`config.mk`:
```
export PLATFORM = ihp-sg13g2
export DESIGN_NAME = clkdiv_meter
export DESIGN_NICKNAME = d
export VERILOG_FILES = /design/src/rtl/clkdiv_meter.sv
export SDC_FILE = /design/constraint.sdc
export NUM_CORES = 1
export LEC_CHECK = 0
export ABC_CLOCK_PERIOD_IN_PS = 2600
export CORE_ASPECT_RATIO = 1.1
export CORE_MARGIN = 20
export CORE_UTILIZATION = 40
export CTS_CLUSTER_SIZE = 8
export DETAILED_ROUTE_END_ITERATION = 7
export DONT_BUFFER_PORTS = 1
export MAX_ROUTING_LAYER = Metal4
export SLEW_MARGIN = 5
export SYNTH_ARGS = -nofsm -noshare
export SYNTH_HDL_FRONTEND = slang
export SYNTH_SLANG_ARGS = --single-unit
```
`constraint.sdc`:
```
create_clock -name clk -period 2.6 [get_ports clk]
set_clock_uncertainty 0.2 [all_clocks]
set_input_delay 0.52 -clock clk [delete_from_list [all_inputs] [get_ports clk]]
set_output_delay 0.52 -clock clk [all_outputs]
set_load 0.02 [all_outputs]
```
`src/rtl/clkdiv_meter.sv`:
```
// -----------------------------------------------------------------------------
// clkdiv_meter
//
// Measures the period and high time of an asynchronous divided-clock signal,
// counted in cycles of clk. One measurement runs per start request. The result
// is offered with a valid/ready handshake and then held until the next capture.
//
// Measurement sequence:
//   IDLE --start--> ARM --rise--> MEAS --rise or saturation--> HOLD
//   HOLD --meas_valid & meas_ready--> IDLE
//
// Parameters:
//   CNT_W        width of the period/high-time counters and results
//   SYNC_STAGES  synchronizer depth on sig_in (2..4)
//
// Ports:
//   clk         single clock for all logic
//   rst         synchronous, active-high reset
//   sig_in      asynchronous signal under measurement
//   start       one-cycle request to begin a measurement (honoured in IDLE only)
//   meas_ready  consumer accepts the result while meas_valid is high
//   busy        high while a measurement is armed or running (ARM, MEAS)
//   meas_valid  result available (HOLD)
//   period      measured period, in clk cycles
//   high_time   measured high time, in clk cycles
//   overflow    period counter saturated; period is not a real measurement
// -----------------------------------------------------------------------------
module clkdiv_meter #(
  parameter int CNT_W       = 16,
  parameter int SYNC_STAGES = 2
) (
  input  logic             clk,
  input  logic             rst,
  input  logic             sig_in,
  input  logic             start,
  input  logic             meas_ready,
  output logic             busy,
  output logic             meas_valid,
  output logic [CNT_W-1:0] period,
  output logic [CNT_W-1:0] high_time,
  output logic             overflow
);

  if (SYNC_STAGES < 2 || SYNC_STAGES > 4) begin : g_bad_sync_stages
    $error("clkdiv_meter: SYNC_STAGES must be in 2..4");
  end

  typedef enum logic [1:0] {
    IDLE = 2'd0,
    ARM  = 2'd1,
    MEAS = 2'd2,
    HOLD = 2'd3
  } state_t;

  localparam logic [CNT_W-1:0] CNT_MAX = '1;
  localparam logic [CNT_W-1:0] CNT_ONE = CNT_W'(1);

  // ---------------------------------------------------------------------------
  // Input synchronizer, delay flop and rise detector
  // ---------------------------------------------------------------------------
  logic [SYNC_STAGES-1:0] sync_q,     sync_d;
  logic                   sync_dly_q, sync_dly_d;
  logic                   rise_q,     rise_d;

  // sync_q[0] is the first (possibly metastable) stage; the synchronized level
  // is the last stage. The rise pulse is registered so the FSM sees it aligned
  // with sync_dly_q, which is then the level that belongs to the same cycle.
  always_comb begin
    sync_d     = {sync_q[SYNC_STAGES-2:0], sig_in};
    sync_dly_d = sync_q[SYNC_STAGES-1];
    rise_d     = sync_q[SYNC_STAGES-1] & ~sync_dly_q;
  end

  // ---------------------------------------------------------------------------
  // Measurement FSM and counters
  // ---------------------------------------------------------------------------
  state_t           state_q,      state_d;
  logic [CNT_W-1:0] period_cnt_q, period_cnt_d;
  logic [CNT_W-1:0] high_cnt_q,   high_cnt_d;
  logic [CNT_W-1:0] period_q,     period_d;
  logic [CNT_W-1:0] high_time_q,  high_time_d;
  logic             overflow_q,   overflow_d;
  logic             busy_q,       busy_d;
  logic             meas_valid_q, meas_valid_d;

  always_comb begin
    // NOTE: every signal driven here gets a default first; a path that leaves
    // one unassigned would infer a latch instead of simply holding the flop.
    state_d      = state_q;
    period_cnt_d = period_cnt_q;
    high_cnt_d   = high_cnt_q;
    period_d     = period_q;
    high_time_d  = high_time_q;
    overflow_d   = overflow_q;

    unique case (state_q)
      IDLE: begin
        if (start) begin
          state_d = ARM;
        end
      end

      // Counters stay frozen while waiting for the first edge; there is no
      // timeout, so a stuck-low or stuck-high input parks the meter here.
      ARM: begin
        if (rise_q) begin
          state_d      = MEAS;
          period_cnt_d = CNT_ONE;
          high_cnt_d   = CNT_ONE;
        end
      end

      // A rise always wins over saturation, so a period of exactly CNT_MAX is
      // reported as a clean measurement rather than an overflow.
      MEAS: begin
        if (rise_q) begin
          state_d     = HOLD;
          period_d    = period_cnt_q;
          high_time_d = high_cnt_q;
          overflow_d  = 1'b0;
        end else if (period_cnt_q == CNT_MAX) begin
          state_d     = HOLD;
          period_d    = CNT_MAX;
          high_time_d = high_cnt_q;
          overflow_d  = 1'b1;
        end else begin
          // high_cnt never exceeds period_cnt, so neither counter can wrap.
          period_cnt_d = period_cnt_q + CNT_ONE;
          if (sync_dly_q) begin
            high_cnt_d = high_cnt_q + CNT_ONE;
          end
        end
      end

      HOLD: begin
        if (meas_valid_q && meas_ready) begin
          state_d = IDLE;
        end
      end

      default: begin
        state_d = IDLE;
      end
    endcase

    // Status outputs are registered from the next state so they line up
    // exactly with the state register, without a cycle of lag.
    busy_d       = (state_d == ARM) || (state_d == MEAS);
    meas_valid_d = (state_d == HOLD);
  end

  // ---------------------------------------------------------------------------
  // State registers
  // ---------------------------------------------------------------------------
  // NOTE: sequential state uses non-blocking assignments so every flop samples
  // the pre-edge value of every other flop, independent of statement order.
  always_ff @(posedge clk) begin
    if (rst) begin
      sync_q       <= '0;
      sync_dly_q   <= 1'b0;
      rise_q       <= 1'b0;
      state_q      <= IDLE;
      period_cnt_q <= '0;
      high_cnt_q   <= '0;
      period_q     <= '0;
      high_time_q  <= '0;
      overflow_q   <= 1'b0;
      busy_q       <= 1'b0;
      meas_valid_q <= 1'b0;
    end else begin
      sync_q       <= sync_d;
      sync_dly_q   <= sync_dly_d;
      rise_q       <= rise_d;
      state_q      <= state_d;
      period_cnt_q <= period_cnt_d;
      high_cnt_q   <= high_cnt_d;
      period_q     <= period_d;
      high_time_q  <= high_time_d;
      overflow_q   <= overflow_d;
      busy_q       <= busy_d;
      meas_valid_q <= meas_valid_d;
    end
  end

  assign busy       = busy_q;
  assign meas_valid = meas_valid_q;
  assign period     = period_q;
  assign high_time  = high_time_q;
  assign overflow   = overflow_q;

endmodule

```
`ihp-sg13g2_excerpts/config.mk`:
```
# Excerpt of ihp-sg13g2/config.mk
# A value set with ?= is a default, which the design's own settings replace.
export DONT_USE_CELLS += \
sg13g2_lgcp_1 \
sg13g2_sighold \
sg13g2_slgcp_1 \
sg13g2_dfrbp_2
export MIN_ROUTING_LAYER    ?= Metal2
export MAX_ROUTING_LAYER    ?= Metal5
```
`ihp-sg13g2_excerpts/tech.lef`:
```
# Excerpt of ihp-sg13g2/lef/sg13g2_tech.lef
LAYER Metal2
  TYPE ROUTING ;
  DIRECTION VERTICAL ;
  PITCH 0.48 ;
  WIDTH 0.20 ;
END Metal2
LAYER Metal3
  TYPE ROUTING ;
  DIRECTION HORIZONTAL ;
  PITCH 0.42 ;
  WIDTH 0.20 ;
END Metal3
LAYER Metal4
  TYPE ROUTING ;
  DIRECTION VERTICAL ;
  PITCH 0.48 ;
  WIDTH 0.20 ;
END Metal4
LAYER Metal5
  TYPE ROUTING ;
  DIRECTION HORIZONTAL ;
  PITCH 0.42 ;
  WIDTH 0.20 ;
END Metal5
# Excerpt of ihp-sg13g2/lef/sg13g2_stdcell.lef
SITE CoreSite
  CLASS CORE ;
  SIZE 0.48 BY 3.78 ;
END CoreSite
```
`ihp-sg13g2_excerpts/setRC.tcl`:
```
# Excerpt of ihp-sg13g2/setRC.tcl
# kohm/um and pF/um, for estimates until the routed wires are extracted.
set_layer_rc -layer Metal2 -resistance 2.53519E-03 -capacitance 1.69121E-04
set_layer_rc -layer Metal3 -resistance 1.54329E-03 -capacitance 1.82832E-04
set_layer_rc -layer Metal4 -resistance 6.31424E-04 -capacitance 1.66454E-04
set_layer_rc -layer Metal5 -resistance 6.84051E-04 -capacitance 8.57431E-05
set_wire_rc -signal -resistance 2.07259E-03 -capacitance 1.73072E-04
set_wire_rc -clock -resistance 2.48603E-03 -capacitance 1.44812E-04
```
`ihp-sg13g2_excerpts/cells.lib`:
```
/* Parts of the Liberty data used for synthesis and timing (excerpt, values as in the source).
   Cells: for some kinds of gate, the type with the most total area after synthesis (run 1). Some
   cells of the worst setup path after layout (run 1) are included. Some of that path's arcs have
   their delay table, with only the index points near the path's slews and loads. Further tables are
   examples, with their first few index points only. Other cells, attributes and tables are omitted.
   */
/* ihp-sg13g2/lib/sg13g2_stdcell_typ_1p20V_25C.lib */
library (sg13g2_stdcell_typ_1p20V_25C) {
  delay_model : table_lookup;
  capacitive_load_unit (1,pf);
  leakage_power_unit : "1pW";
  time_unit : "1ns";
  voltage_unit : "1V";
  input_threshold_pct_fall : 50;
  input_threshold_pct_rise : 50;
  nom_temperature : 25;
  nom_voltage : 1.2;
  output_threshold_pct_fall : 50;
  output_threshold_pct_rise : 50;
  slew_lower_threshold_pct_fall : 20;
  slew_lower_threshold_pct_rise : 20;
  slew_upper_threshold_pct_fall : 80;
  slew_upper_threshold_pct_rise : 80;
  operating_conditions (sg13g2_stdcell_typ_1p20V_25C) {
    process : 1;
    temperature : 25;
    voltage : 1.2;
  }
  power_lut_template (POWER_7x7ds1) {
    variable_1 : input_transition_time;
    variable_2 : total_output_net_capacitance;
  }
  lu_table_template (TIMING_DELAY_7x7ds1) {
    variable_1 : input_net_transition;
    variable_2 : total_output_net_capacitance;
  }
  power_lut_template (passive_POWER_7x1ds1) {
    variable_1 : input_transition_time;
  }
  cell (sg13g2_a21oi_2) {
    area : 14.5152;
    pin (Y) {
      direction : "output";
      function : "!((A1*A2)+B1)";
      timing () {
        related_pin : "A2";
        timing_sense : negative_unate;
        timing_type : combinational;
        cell_fall (TIMING_DELAY_7x7ds1) {
          index_1 ("0.174, 0.3294, 0.6408");
          index_2 ("0.001, 0.0468");
          values ( \
            "0.0866366, 0.20758", \
            "0.11129, 0.26087", \
            "0.144108, 0.344108" \
          );
        }
      }
    }
    pin (A1) {
      direction : "input";
      capacitance : 0.00581304;
    }
    pin (A2) {
      direction : "input";
      capacitance : 0.00608028;
    }
    pin (B1) {
      direction : "input";
      capacitance : 0.00564011;
    }
  }
  cell (sg13g2_a221oi_1) {
    area : 14.5152;
    cell_leakage_power : 157.856;
    pin (Y) {
      direction : "output";
      function : "!((A1*A2)+(B1*B2)+C1)";
    }
    pin (A1) {
      direction : "input";
      capacitance : 0.00296655;
    }
    pin (A2) {
      direction : "input";
      capacitance : 0.00300247;
    }
    pin (B1) {
      direction : "input";
      capacitance : 0.00292453;
    }
    pin (B2) {
      direction : "input";
      capacitance : 0.00302059;
    }
    pin (C1) {
      direction : "input";
      capacitance : 0.0028559;
    }
  }
  cell (sg13g2_buf_1) {
    area : 7.2576;
    pin (X) {
      direction : "output";
      function : "A";
      timing () {
        related_pin : "A";
        timing_sense : positive_unate;
        timing_type : combinational;
        cell_fall (TIMING_DELAY_7x7ds1) {
          index_1 ("0.0186, 0.0966");
          index_2 ("0.0234, 0.039");
          values ( \
            "0.107891, 0.142774", \
            "0.142136, 0.177085" \
          );
        }
      }
    }
    pin (A) {
      direction : "input";
      capacitance : 0.00226339;
    }
  }
  cell (sg13g2_buf_2) {
    area : 9.072;
    pin (X) {
      direction : "output";
      function : "A";
      timing () {
        related_pin : "A";
        timing_sense : positive_unate;
        timing_type : combinational;
        cell_fall (TIMING_DELAY_7x7ds1) {
          index_1 ("0.0966, 0.174, 0.3294, 0.6408");
          index_2 ("0.001, 0.0468, 0.078");
          values ( \
            "0.0973287, 0.160149, 0.195372", \
            "0.121182, 0.185907, 0.221283", \
            "0.154834, 0.224317, 0.259635", \
            "0.200369, 0.278554, 0.314848" \
          );
        }
      }
    }
    pin (A) {
      direction : "input";
      capacitance : 0.00261926;
    }
  }
  cell (sg13g2_dfrbpq_1) {
    area : 48.9888;
    cell_leakage_power : 510.516;
    pin (Q) {
      direction : "output";
      function : "IQ";
      timing () {
        related_pin : "CLK";
        timing_sense : non_unate;
        timing_type : rising_edge;
        cell_rise (TIMING_DELAY_7x7ds1) {
          index_1 ("0.0186, 0.0966");
          index_2 ("0.0234, 0.039");
          values ( \
            "0.221556, 0.264872", \
            "0.259702, 0.303134" \
          );
        }
      }
    }
    pin (CLK) {
      direction : "input";
      capacitance : 0.00276968;
      internal_power () {
        rise_power (passive_POWER_7x1ds1) {
          index_1 ("0.0186, 0.0966, 0.174");
          values ( \
            "0.0110468, 0.0106605, 0.0106869" \
          );
        }
      }
    }
    pin (D) {
      direction : "input";
      capacitance : 0.00141962;
    }
    pin (RESET_B) {
      direction : "input";
      capacitance : 0.00508666;
    }
    ff (IQ,IQN) {
      clear : "RESET_B'";
      clocked_on : "CLK";
      next_state : "D";
    }
  }
  cell (sg13g2_nand2b_1) {
    area : 9.072;
    pin (Y) {
      direction : "output";
      function : "!(!A_N*B)";
      timing () {
        related_pin : "A_N";
        timing_sense : positive_unate;
        timing_type : combinational;
        cell_fall (TIMING_DELAY_7x7ds1) {
          index_1 ("0.0186, 0.0966");
          index_2 ("0.039, 0.0648, 0.108");
          values ( \
            "0.222765, 0.32854, 0.505194", \
            "0.25572, 0.361616, 0.538731" \
          );
        }
      }
    }
    pin (A_N) {
      direction : "input";
      capacitance : 0.00224218;
    }
    pin (B) {
      direction : "input";
      capacitance : 0.00302537;
    }
  }
  cell (sg13g2_nor3_2) {
    area : 16.3296;
    pin (Y) {
      direction : "output";
      function : "!(A+B+C)";
      timing () {
        related_pin : "B";
        timing_sense : negative_unate;
        timing_type : combinational;
        cell_rise (TIMING_DELAY_7x7ds1) {
          index_1 ("0.0966, 0.174, 0.3294");
          index_2 ("0.001, 0.0468");
          values ( \
            "0.0892436, 0.298488", \
            "0.103805, 0.324675", \
            "0.121817, 0.374676" \
          );
        }
      }
    }
    pin (A) {
      direction : "input";
      capacitance : 0.00575969;
    }
    pin (B) {
      direction : "input";
      capacitance : 0.0057518;
    }
    pin (C) {
      direction : "input";
      capacitance : 0.00557185;
    }
  }
  cell (sg13g2_o21ai_1) {
    area : 9.072;
    cell_leakage_power : 126.64;
    pin (Y) {
      direction : "output";
      function : "!((A1+A2)*B1)";
      internal_power () {
        related_pin : "B1";
        rise_power (POWER_7x7ds1) {
          index_1 ("0.0186, 0.0966");
          index_2 ("0.001, 0.0234, 0.039");
          values ( \
            "0.00172614, 0.00224959, 0.00224182", \
            "0.00156982, 0.00200902, 0.00204874" \
          );
        }
      }
    }
    pin (A1) {
      direction : "input";
      capacitance : 0.00337155;
    }
    pin (A2) {
      direction : "input";
      capacitance : 0.0033406;
    }
    pin (B1) {
      direction : "input";
      capacitance : 0.00320963;
    }
  }
}
```
=== Use of the excerpt's cells after synthesis (run 1) ===
{| class="wikitable"
|+ Instances and area
! library cell !! number !! total area (sq um)
|-
| dfrbpq_1 || 73 || 3,576.2
|-
| o21ai_1 || 41 || 372.0
|-
| a221oi_1 || 22 || 319.3
|-
| buf_1 || 23 || 166.9
|-
| nand2b_1 || 7 || 63.5
|-
| a21oi_2 || 2 || 29.0
|-
| nor3_2 || 1 || 16.3
|-
| buf_2 || 1 || 9.1
|-
| other types (22) || 232 || 2,180.9
|-
| total || 402 || 6,733.2
|}

=== Worst setup path after layout (run 1), arc by arc ===
Extracted parasitics: loads include the wires, and delays are computed at the effective capacitance, not at the whole load.

* Path kind: reg-to-reg
* Launch clock arrival: 0.3301 ns

{| class="wikitable"
|+ Arcs
! library cell !! pins !! edges !! input wire delay (ns) !! slew at the input (ns) !! fanout !! load (pF) !! arc delay (ns)
|-
| dfrbpq_1 || CLK to Q || rise to rise || 0.0000 || 0.0326 || 7 || 0.0264 || 0.2367
|-
| nand4_1 || A to Y || rise to fall || 0.0001 || 0.1128 || 6 || 0.0262 || 0.2981
|-
| nor3_2 || B to Y || fall to rise || 0.0004 || 0.3100 || 6 || 0.0313 || 0.2837
|-
| a21oi_2 || A2 to Y || rise to fall || 0.0006 || 0.2495 || 4 || 0.0160 || 0.1425
|-
| nand2b_1 || A_N to Y || fall to fall || 0.0002 || 0.0883 || 7 || 0.0443 || 0.2733
|-
| buf_2 || A to X || fall to fall || 0.0012 || 0.2661 || 6 || 0.0247 || 0.1759
|-
| buf_1 || A to X || fall to fall || 0.0003 || 0.0566 || 8 || 0.0336 || 0.1470
|-
| a221oi_1 || A2 to Y || fall to rise || 0.0004 || 0.1096 || 1 || 0.0061 || 0.1981
|}

* Arrival time: 2.0888 ns
* Data required time: 2.5803 ns
* Path slack: 0.4914 ns

==> run metrics, run 1 <==
CP Launch Type=flop; initial antenna violation count=0; WL final=12.34 mm; Slowest-stage cell, CP=nand4_1; DRC=0; Clock Latency Late Sink=330 ps; number of gates resized after CTS=0; Final Non-Filler Cells=494; # Taps=0; CTS root buffer=buf_4; Net Sw Power=0.0003395 W; Final ANT Viol Nets=0; dpl ws=520.7 ps; placed cell count=470; Hold Buf Count CTS=0; Setup Viol. Count Final=0; CTS tree=built; failing checks=max-fanout violations; crit end category=flop; Max Freq=474.3 MHz; DR iter-0 viols=147; final count of hold timing violations=0; sequential share of the synthesized area=0.5311; port bufs=0; share of layout cells above drive strength 1=0.04656; Rel. slew slack=0.8735; status=complete, but fails checks; crit-path max cell delay=300 ps; Vias/cell=6.093; first-pass GRT wire length=19.89 mm; Final #Nets=494; routed length per placed instance=24.98 um; initial core utilization=0.4126; Ports=40; Metal4 wire len=429 um; commonest non-fill, non-tap cells in the layout=73 x dfrbpq_1, 73 x tiehi, 49 x inv_1, 41 x o21ai_1, 34 x a21oi_1; Vias=3010; CTS Sinks=73; final setup TNS=0 ps; CP Cell Sequence=nand4_1, nor3_2, a21oi_2, nand2b_1, buf_2, buf_1, a221oi_1; total power per unit cell area=307.1 nW/um2; Tightest Pin Transition=317.1 ps; Die Span Y=176.1 um; std cell rows=35; fin util=0.4683; peak supply drop=4283 uV; sequential power share=0.652; synthesis-stage register bit count=73; CTS buffer count=17; Comb pwr share=0.016; Switching Share=0.1446; H-tree Lvls=4; max-fanout violation count=1; Mapped Cells=402; Post CTS Setup Buffer Count=0; Main synth FF type=dfrbpq_1; chip width=163.7 um; worst hold-check path type=in2reg; Metal3 WL=5.301 mm; Final min period=2109 ps; Max FO, Critical Path=8; Layout area overhead=13.50%; ANT cells=0; Crit Path Category=reg2reg; gr ovfl total=0; Clk pwr share=0.332; all-layer global routing usage=0.08450; die footprint=28820 um2; DR pass1 iterations=4; Clock Pin Slew Worst Setup and Hold Paths=30 ps; routability congestion estimate=0.5946; final worst-path cycle share=0.8110; vias in the first global route=3048; Ys Warns=1; final max-slew violation count=0; RSZ-0062 raised after global routing=false; WL Metal2=6.609 mm; Mean Syn Cell Area=16.75 um2; Buffers & Inverters on Critical Path=2; P_leak=565.3 nW; final worst slack=491.4 ps; MaxCap Viol Count=0; Critical Path AT=2090 ps; clock tree buffer depth=2; Required @ worst endpoint=2580 ps; dpl hpwl=9.244 mm; critical path's top delay family=simple AND/OR/NAND/NOR gates; CORE AREA=16320 um2; Unique masters post-synth=30; internal power=0.002007 W; largest net degree at the start of global routing=71; mapped cell area=6733 um2
==> final timing paths <==
| kind | start | end | slack, ps | cells after the start |
|---|---|---|---|---|
| setup / recovery | period_cnt_q[0] | period[8] | 490 | 7 |
| hold / removal | rst | high_time[2] | 40 | 1 |
| setup reg to reg | period_cnt_q[0] | period[8] | 490 | 7 |
| hold reg to reg | sync_q[0] | sync_q[1] | 50 | 1 |
==> final cells by class <==
type,count,area (um2)
clock buffer,17,391.9
clock inverter,7,38.10
fill,991,8678
inverter,42,228.6
multi-input combinational,260,2716
sequential,73,3576
tie,73,529.8
timing repair buffer,22,161.5
==> Yosys cell counts (2+ instances only) <==
| master | instances | area share |
|---|---|---|
| a21o_1 | 4 | 0.0075 |
| a21oi_1 | 34 | 0.046 |
| a21oi_2 | 2 | 0.0043 |
| a221oi_1 | 22 | 0.047 |
| and2_1 | 10 | 0.013 |
| and3_1 | 2 | 0.0038 |
| and3_2 | 2 | 0.0038 |
| and4_1 | 6 | 0.013 |
| buf_1 | 23 | 0.025 |
| buf_4 | 2 | 0.0043 |
| dfrbpq_1 | 73 | 0.53 |
| inv_1 | 42 | 0.034 |
| mux2_1 | 14 | 0.038 |
| nand2_1 | 13 | 0.014 |
| nand2b_1 | 7 | 0.0094 |
| nand3_1 | 14 | 0.019 |
| nand3b_1 | 13 | 0.025 |
| nand4_1 | 17 | 0.027 |
| nor2_1 | 25 | 0.027 |
| nor2b_1 | 16 | 0.022 |
| nor3_1 | 7 | 0.0094 |
| nor4_1 | 6 | 0.0097 |
| o21ai_1 | 41 | 0.055 |
==> metrics by stage <==
step           cell area, um2  hold WS, ps  power, W
2_1_floorplan            7256        46.36  0.001583
3_3_place_gp             7212        50.93  0.001583
3_5_place_dp             7212        48.93  0.001583
4_1_cts                  7642        45.48  0.002369
5_1_grt                  7642        30.00  0.002425
6_report                 7642        40.90  0.002347
==> logic make-up (layout without fill, tap and decap cells) <==
family | count (synthesis) | after routing | synth area share
buffers and inverters | 68 | 88 | 0.06440
muxes | 14 | 14 | 0.03773
other | 1 | 73 | 0.001078
and+or+nand+nor | 142 | 142 | 0.2037
AOI/OAI and AO/OA | 104 | 104 | 0.1619
DFF | 73 | 73 | 0.5311
==> state kept, by name, indices dropped and copies added, names as in the netlist <==
register	cells
high_time	16
meas_valid	1
high_cnt_q	16
state_q	2
overflow	1
sync_dly_q	1
busy	1
period	16
sync_q	2
rise_q	1
period_cnt_q	16
==> routing by layer <==
metal | GRT usage | part of all wire
Metal5 | - | 0
Metal4 | 0.0004707 | 0.035
Metal3 | 0.09200 | 0.43
Metal2 | 0.1590 | 0.54
==> power groups by stage <==
| stage | registers, W | logic (W) | clock network [W] |
|---|---|---|---|
| 4_1_cts | 0.00153 | 0.0000371 | 0.000802 |
| 3_5_place_dp | 0.00155 | 0.0000370 | 0 |
| 5_1_grt | 0.00153 | 0.0000443 | 0.000852 |
| 2_1_floorplan | 0.00154 | 0.0000381 | 0 |
| 6_report | 0.00153 | 0.0000385 | 0.000778 |
| 3_3_place_gp | 0.00155 | 0.0000365 | 0 |
(Power assumes the default switching activity.)
==> inputs of run 2 (changes only) <==
--- a/config.mk
+++ b/config.mk
@@ -5,7 +5,7 @@
 export SDC_FILE = /design/constraint.sdc
 export NUM_CORES = 1
 export LEC_CHECK = 0
-export ABC_CLOCK_PERIOD_IN_PS = 2600
+export ABC_CLOCK_PERIOD_IN_PS = 2200
 export CORE_ASPECT_RATIO = 1.1
 export CORE_MARGIN = 20
 export CORE_UTILIZATION = 40
==> constraint.sdc (replaced) <==
create_clock -name clk -period 2.2 [get_ports clk]
set_clock_uncertainty 0.2 [all_clocks]
set_input_delay 0.44 -clock clk [delete_from_list [all_inputs] [get_ports clk]]
set_output_delay 0.44 -clock clk [all_outputs]
set_load 0.02 [all_outputs]
==> run 2 against run 1 <==
Effect of this change:
- the run still ends with max-fanout violations unresolved
- critical path depth unchanged
- highest routed layer unchanged
- global-route usage rose by 0.56 points
- cell count up 1.6%
- via count rose by 3.6%
- first-iteration DRC count grew 27%
- worst hold slack worse by 14 ps
- clock power grew 19%
- sequential cell count unchanged
- count of clock-buffer cells in the layout did not move
- power is 19% higher
- register-to-register slack worse by 210 ps
- die area unchanged
==> run metrics, run 2 (same netlist as run 1, synthesis figures left out) <==
status=complete, but fails checks; failing checks=max-fanout violations; Final min period=1915 ps (-193.4 ps); P_leak=561.9 nW (-0.60%); final setup TNS=0 ps (unchanged); area of the multi-input gates=2716 um2 (unchanged); DR pass1 iterations=4 (unchanged); Vias=3118 (+3.6%); Final ANT Viol Nets=0 (unchanged); ANT cells=0 (unchanged); Required @ worst endpoint=2210 ps (-370 ps); DR iter-0 viols=186 (+27%); Clock Pin Slew Worst Setup and Hold Paths=30 ps (about the same); final count of hold timing violations=0 (unchanged); Final #Nets=502 (+1.6%); GRT Metal3 Usage=0.09864 (+0.006633); CTS root buffer=buf_4; std cell rows=35 (unchanged); Reg-to-Reg End=period_cnt_q[9]; WP depth=7 (unchanged); final worst-path cycle share=0.8706 (+0.05956); routed length per placed instance=26.96 um (+7.9%); CTS tree=built; Setup Viol. Count Final=0 (unchanged); Comb pwr share=0.022 (+0.006); Critical Path AT=1920 ps (-170 ps); Crit Path Category=reg2reg; Final Non-Filler Cells=502 (+1.6%); clock tree buffer depth=2 (unchanged); Ports=40 (unchanged); WL Metal2=7.516 mm (+14%); die footprint=28820 um2 (unchanged); r2r setup slk=280 ps (-210 ps); crit end category=flop; CORE AREA=16320 um2 (unchanged); peak supply drop=3973 uV (-7.2%); worst hold-check path type=in2reg; RSZ-0062 raised after global routing=false; max-fanout violation count=1 (unchanged); Hold EP=high_cnt_q[2]; register area=3576 um2 (unchanged); commonest non-fill, non-tap cells in the layout=73 x dfrbpq_1, 73 x tiehi, 49 x inv_1, 41 x o21ai_1, 34 x a21oi_1; CTS buffer count=17 (unchanged); Metal4 wire len=319 um (-26%); Power, Total=0.002795 W (+19%); Die Span Y=176.1 um (unchanged); Rel. slew slack=0.8589 (-0.01462); Metal3 WL=5.699 mm (+7.5%); initial antenna violation count=0 (unchanged); hold path startpoint=rst; H-tree Lvls=4 (unchanged); initial core utilization=0.4126 (unchanged); first-pass GRT wire length=21.22 mm (+6.7%); sequential power share=0.647 (-0.005); Layout area overhead=14.77%; # Taps=0 (unchanged); grt Metal4 use=0 (-0.0004707); placed cell count=469 (-0.21%); Switching Share=0.1496 (+0.005001); internal power=0.002377 W (+18%); gr ovfl total=0 (unchanged); crit-path max cell delay=300 ps (about the same); dpl hpwl=9.540 mm (+3.2%); MaxCap Viol Count=0 (unchanged); largest net degree at the start of global routing=38 (-46%); Tightest Pin Transition=353.8 ps (+36.66 ps); critical path's top delay family=simple AND/OR/NAND/NOR gates; worst reg2reg startpoint=period_cnt_q[0]; Max Freq=522.1 MHz (+10%); final max-slew violation count=0 (unchanged); Slowest-stage cell, CP=nand4_1; Clk pwr share=0.331 (about the same); share of layout cells above drive strength 1=0.04582 (-0.0007420); routability congestion estimate=0.5959 (+0.22%); Vias/cell=6.211 (+1.9%); fin util=0.4735 (+0.005225); CTS Sinks=73 (unchanged); all-layer global routing usage=0.09010 (+0.005602); total power per unit cell area=361.8 nW/um2 (+18%); Buffers & Inverters on Critical Path=2 (unchanged); chip width=163.7 um (unchanged); FF-to-FF path depth=7 (unchanged); Clock Latency Late Sink=340 ps (about the same); placed instance area=7205 um2 (-0.10%); vias in the first global route=3178 (+4.3%); Max FO, Critical Path=8 (unchanged); Metal2 usage=0.1693 (+0.01036); port bufs=0 (unchanged); most used routing layer=Metal2; Finished Cell Area=7728 um2 (+1.1%); Hold Path Depth=2 (+1); WL final=13.54 mm (+9.7%); CP Launch Type=flop; DRC=0 (unchanged); Net Sw Power=0.0004183 W (+23%); fill count=977 (-1.4%); CP Cell Sequence=nand4_1, nor3_2, buf_1, a21o_1, buf_1, a221oi_1, nor3_1; Most common cell on crit path=buf_1
-- run 2: cell types whose count changed in the layout (fill, tap and decap cells not counted) --
cell / previous run / this run
buf_1: 21 / 26
dlygate4sd3_1: 0 / 3
-- run 2: layout make-up --
cell class	count	share of cell area
Sequential cell	73	0.4628
Multi-Input combinational cell	260	0.3515
Tie cell	73	0.06856
Clock buffer	17	0.05072
Timing Repair Buffer	30	0.03193
Inverter	42	0.02958
Clock inverter	7	0.004931
-- run 2: power by group through the flow --
| stage | Combinational (W) | Clock (W) | Sequential (W) |
|---|---|---|---|
| 3_5_place_dp | 0.0000437 | 0 | 0.00183 |
| 5_1_grt | 0.0000687 | 0.00100 | 0.00181 |
| 3_3_place_gp | 0.0000430 | 0 | 0.00183 |
| 2_1_floorplan | 0.0000450 | 0 | 0.00183 |
| 6_report | 0.0000608 | 0.000926 | 0.00181 |
| 4_1_cts | 0.0000549 | 0.000946 | 0.00181 |
-- run 2: worst register-to-register path: stages, from the launching register on --
cell      delay [ps]
dfrbpq_1         240
nand4_1          300
nor3_2           200
buf_1            200
a21o_1           220
buf_1            210
a221oi_1         110
nor3_1           110
-- run 2: worst max path at each step --
| stage | startpoint | end | slack (ps) |
|---|---|---|---|
| floorplan | period_cnt_q[0] | period[0] | 550 |
| global placement | period_cnt_q[0] | period_cnt_q[9] | 380 |
| detailed placement | period_cnt_q[0] | period[8] | 320 |
| CTS | period_cnt_q[0] | period[8] | 290 |
| global route | period_cnt_q[1] | period[7] | 140 |
| finish | period_cnt_q[0] | period_cnt_q[9] | 280 |
-- run 2: per-layer routing --
layer	vias up	share of wire
Metal3	62	0.42
Metal1	1607	-
Metal2	1449	0.56
Metal4	0	0.024
Metal5	-	0
-- run 2: timing repair --
item / 4_1_cts / 5_1_grt
resized for setup: 0 / 0
setup buffers: 0 / 0
endpoints found under the hold margin: 37 / 0
hold buffers: 3 / 0
-- run 2: per-stage QoR --
stage / worst slack [ps] / hold slack, ps
after global placement: 382.8 / 49.81
after detailed placement: 320.7 / 48.18
after CTS: 287.9 / 28.34
after floorplan: 551.3 / 46.36
final: 284.8 / 26.57
after global routing: 144.8 / 27.02
==> inputs of run 3 (changes only) <==
--- a/config.mk
+++ b/config.mk
@@ -9,6 +9,7 @@
 export CORE_ASPECT_RATIO = 1.1
 export CORE_MARGIN = 20
 export CORE_UTILIZATION = 40
+export CTS_BUF_LIST = sg13g2_buf_4
 export CTS_CLUSTER_SIZE = 8
 export DETAILED_ROUTE_END_ITERATION = 7
 export DONT_BUFFER_PORTS = 1
==> run 3 against run 2 <==
Effect of this change:
- the run still ends with max-fanout violations unresolved
- design area is 2.9% lower
- first-iteration DRC count is 15% lower
- utilization is 1.4 points lower
- sequential share of layout area is 1.4 points higher
- global-route usage is 0.19 points lower
- combinational power is 22% lower
- clock power is 35% lower
- sequential cell count stayed put
- non-clock buffer count is 8 lower
- wire length is 4.8% lower
- critical endpoint is now period[8]
- highest routed layer unchanged
==> run metrics, run 3 (same netlist as run 1, synthesis figures left out) <==
status=complete, but fails checks; failing checks=max-fanout violations; Vias=3016 (-3.3%); routability congestion estimate=0.5959 (unchanged); P_leak=567.4 nW (+0.98%); total power per unit cell area=327.3 nW/um2 (-9.5%); vias in the first global route=3166 (-0.38%); Final ANT Viol Nets=0 (unchanged); DR iter-0 viols=158 (-15%); Final min period=1919 ps (+4.279 ps); critical path's top delay family=simple AND/OR/NAND/NOR gates; largest net degree at the start of global routing=71 (+87%); Clock Latency Late Sink=280 ps (-60 ps); Crit Path Category=reg2reg; Tightest Pin Transition=347.9 ps (-5.939 ps); Die Span Y=176.1 um (unchanged); ANT cells=0 (unchanged); first-pass GRT wire length=20.87 mm (-1.6%); Buffers & Inverters on Critical Path=1 (-1); r2r setup slk=280 ps (about the same); MaxCap Viol Count=0 (unchanged); std cell rows=35 (unchanged); CP Cell Sequence=nand4_1, nor3_2, a21oi_2, nand2b_1, buf_1, a221oi_1; CP Launch Type=flop; WL final=12.89 mm (-4.8%); crit-path max cell delay=300 ps (about the same); CTS Sinks=73 (unchanged); Setup Viol. Count Final=0 (unchanged); CTS tree=built; final worst slack=280.5 ps (-4.279 ps); Final #Nets=494 (-1.6%); Slowest-stage cell, CP=nand4_1; Max Freq=521.0 MHz (-0.22%); worst reg2reg startpoint=period_cnt_q[0]; Critical Path AT=1850 ps (-70 ps); gr ovfl total=0 (unchanged); dpl ws=320.7 ps (unchanged); Required @ worst endpoint=2130 ps (-80 ps); initial core utilization=0.4126 (unchanged); DR pass1 iterations=4 (unchanged); H-tree Lvls=4 (unchanged); Layout area overhead=11.48%; Ports=40 (unchanged); final max-slew violation count=0 (unchanged); all-layer global routing usage=0.08824 (-0.001867); commonest non-fill, non-tap cells in the layout=73 x dfrbpq_1, 73 x tiehi, 49 x inv_1, 41 x o21ai_1, 34 x a21oi_1; crit end category=flop; Rel. slew slack=0.8613 (+0.002368); Hold EP=high_time[1]; Clock Pin Slew Worst Setup and Hold Paths=40 ps (about the same); peak supply drop=4268 uV (+7.4%); Reg-to-Reg End=period[8]; Power, Total=0.002457 W (-12%); max-fanout violation count=1 (unchanged); # Taps=0 (unchanged); routed length per placed instance=26.09 um (-3.2%); initial antenna violation count=0 (unchanged); CTS buffer count=17 (unchanged); worst hold-check path type=in2reg; RSZ-0062 raised after global routing=false; FF-to-FF path depth=6 (-1); CORE AREA=16320 um2 (unchanged); Vias/cell=6.105 (-1.7%); CTS root buffer=buf_4; die footprint=28820 um2 (unchanged); Hold Path Depth=1 (-1); clock tree buffer depth=2 (unchanged); port bufs=0 (unchanged); final setup TNS=0 ps (unchanged); Hold WS=12.35 ps (-14.22 ps); dpl hpwl=9.540 mm (unchanged); share of layout cells above drive strength 1=0.04656 (+0.0007420); final worst-path cycle share=0.8725 (+0.001945); Max FO, Critical Path=8 (unchanged); final count of hold timing violations=0 (unchanged); number of gates resized after CTS=0 (unchanged); hold path startpoint=rst; DRC=0 (unchanged); chip width=163.7 um (unchanged)
-- run 3: power breakdown --
part           switching, W  internal (W)  total [W]
Combinational     0.0000341     0.0000134  0.0000475
Clock              0.000314      0.000291   0.000605
Sequential       0.00000615       0.00180    0.00180
Total              0.000354       0.00210    0.00246
-- run 3: final cells by class --
class | instances | area, um2
flip-flops and latches | 73 | 3576
multi-input cells | 260 | 2716
inverters | 42 | 228.6
clock buffers | 17 | 246.8
clock inverters | 7 | 38.10
tie cells | 73 | 529.8
repair buffers | 22 | 170.6
fillers | 1004 | 8814
-- run 3: what timing repair did --
item / in CTS / in global routing
hold buffers: 0 / 1
setup buffers: 0 / 0
endpoints found under the hold margin: 0 / 1
endpoints found under the setup margin: 0 / 0
-- run 3: worst max path at each step --
stage | from | end | slack [ps] | depth (start not counted)
after floorplan | period_cnt_q[0] | period[0] | 550 | 7
after global placement | period_cnt_q[0] | period_cnt_q[9] | 380 | 7
after detailed placement | period_cnt_q[0] | period[8] | 320 | 6
after CTS | period_cnt_q[0] | period[8] | 300 | 6
after global routing | period_cnt_q[0] | period[7] | 140 | 6
final | period_cnt_q[0] | period[8] | 280 | 6
-- run 3: layer usage --
metal   share of wire  up-vias  track usage  wire [um]
Metal5              0        -            -          0
Metal3           0.43       48      0.09815       5518
Metal4          0.018        0            0        233
Metal2           0.55     1376       0.1638       7134
Metal1              -     1592            -          -
-- run 3: stage by stage --
stage | utilization | instances | cell area [um2]
floorplan | - | 474 | 7256
global placement | 0.4415 | 469 | 7205
detailed placement | 0.4415 | 469 | 7205
CTS | 0.4589 | 493 | 7490
global route | 0.4599 | 494 | 7506
finish | 0.4599 | 494 | 7506
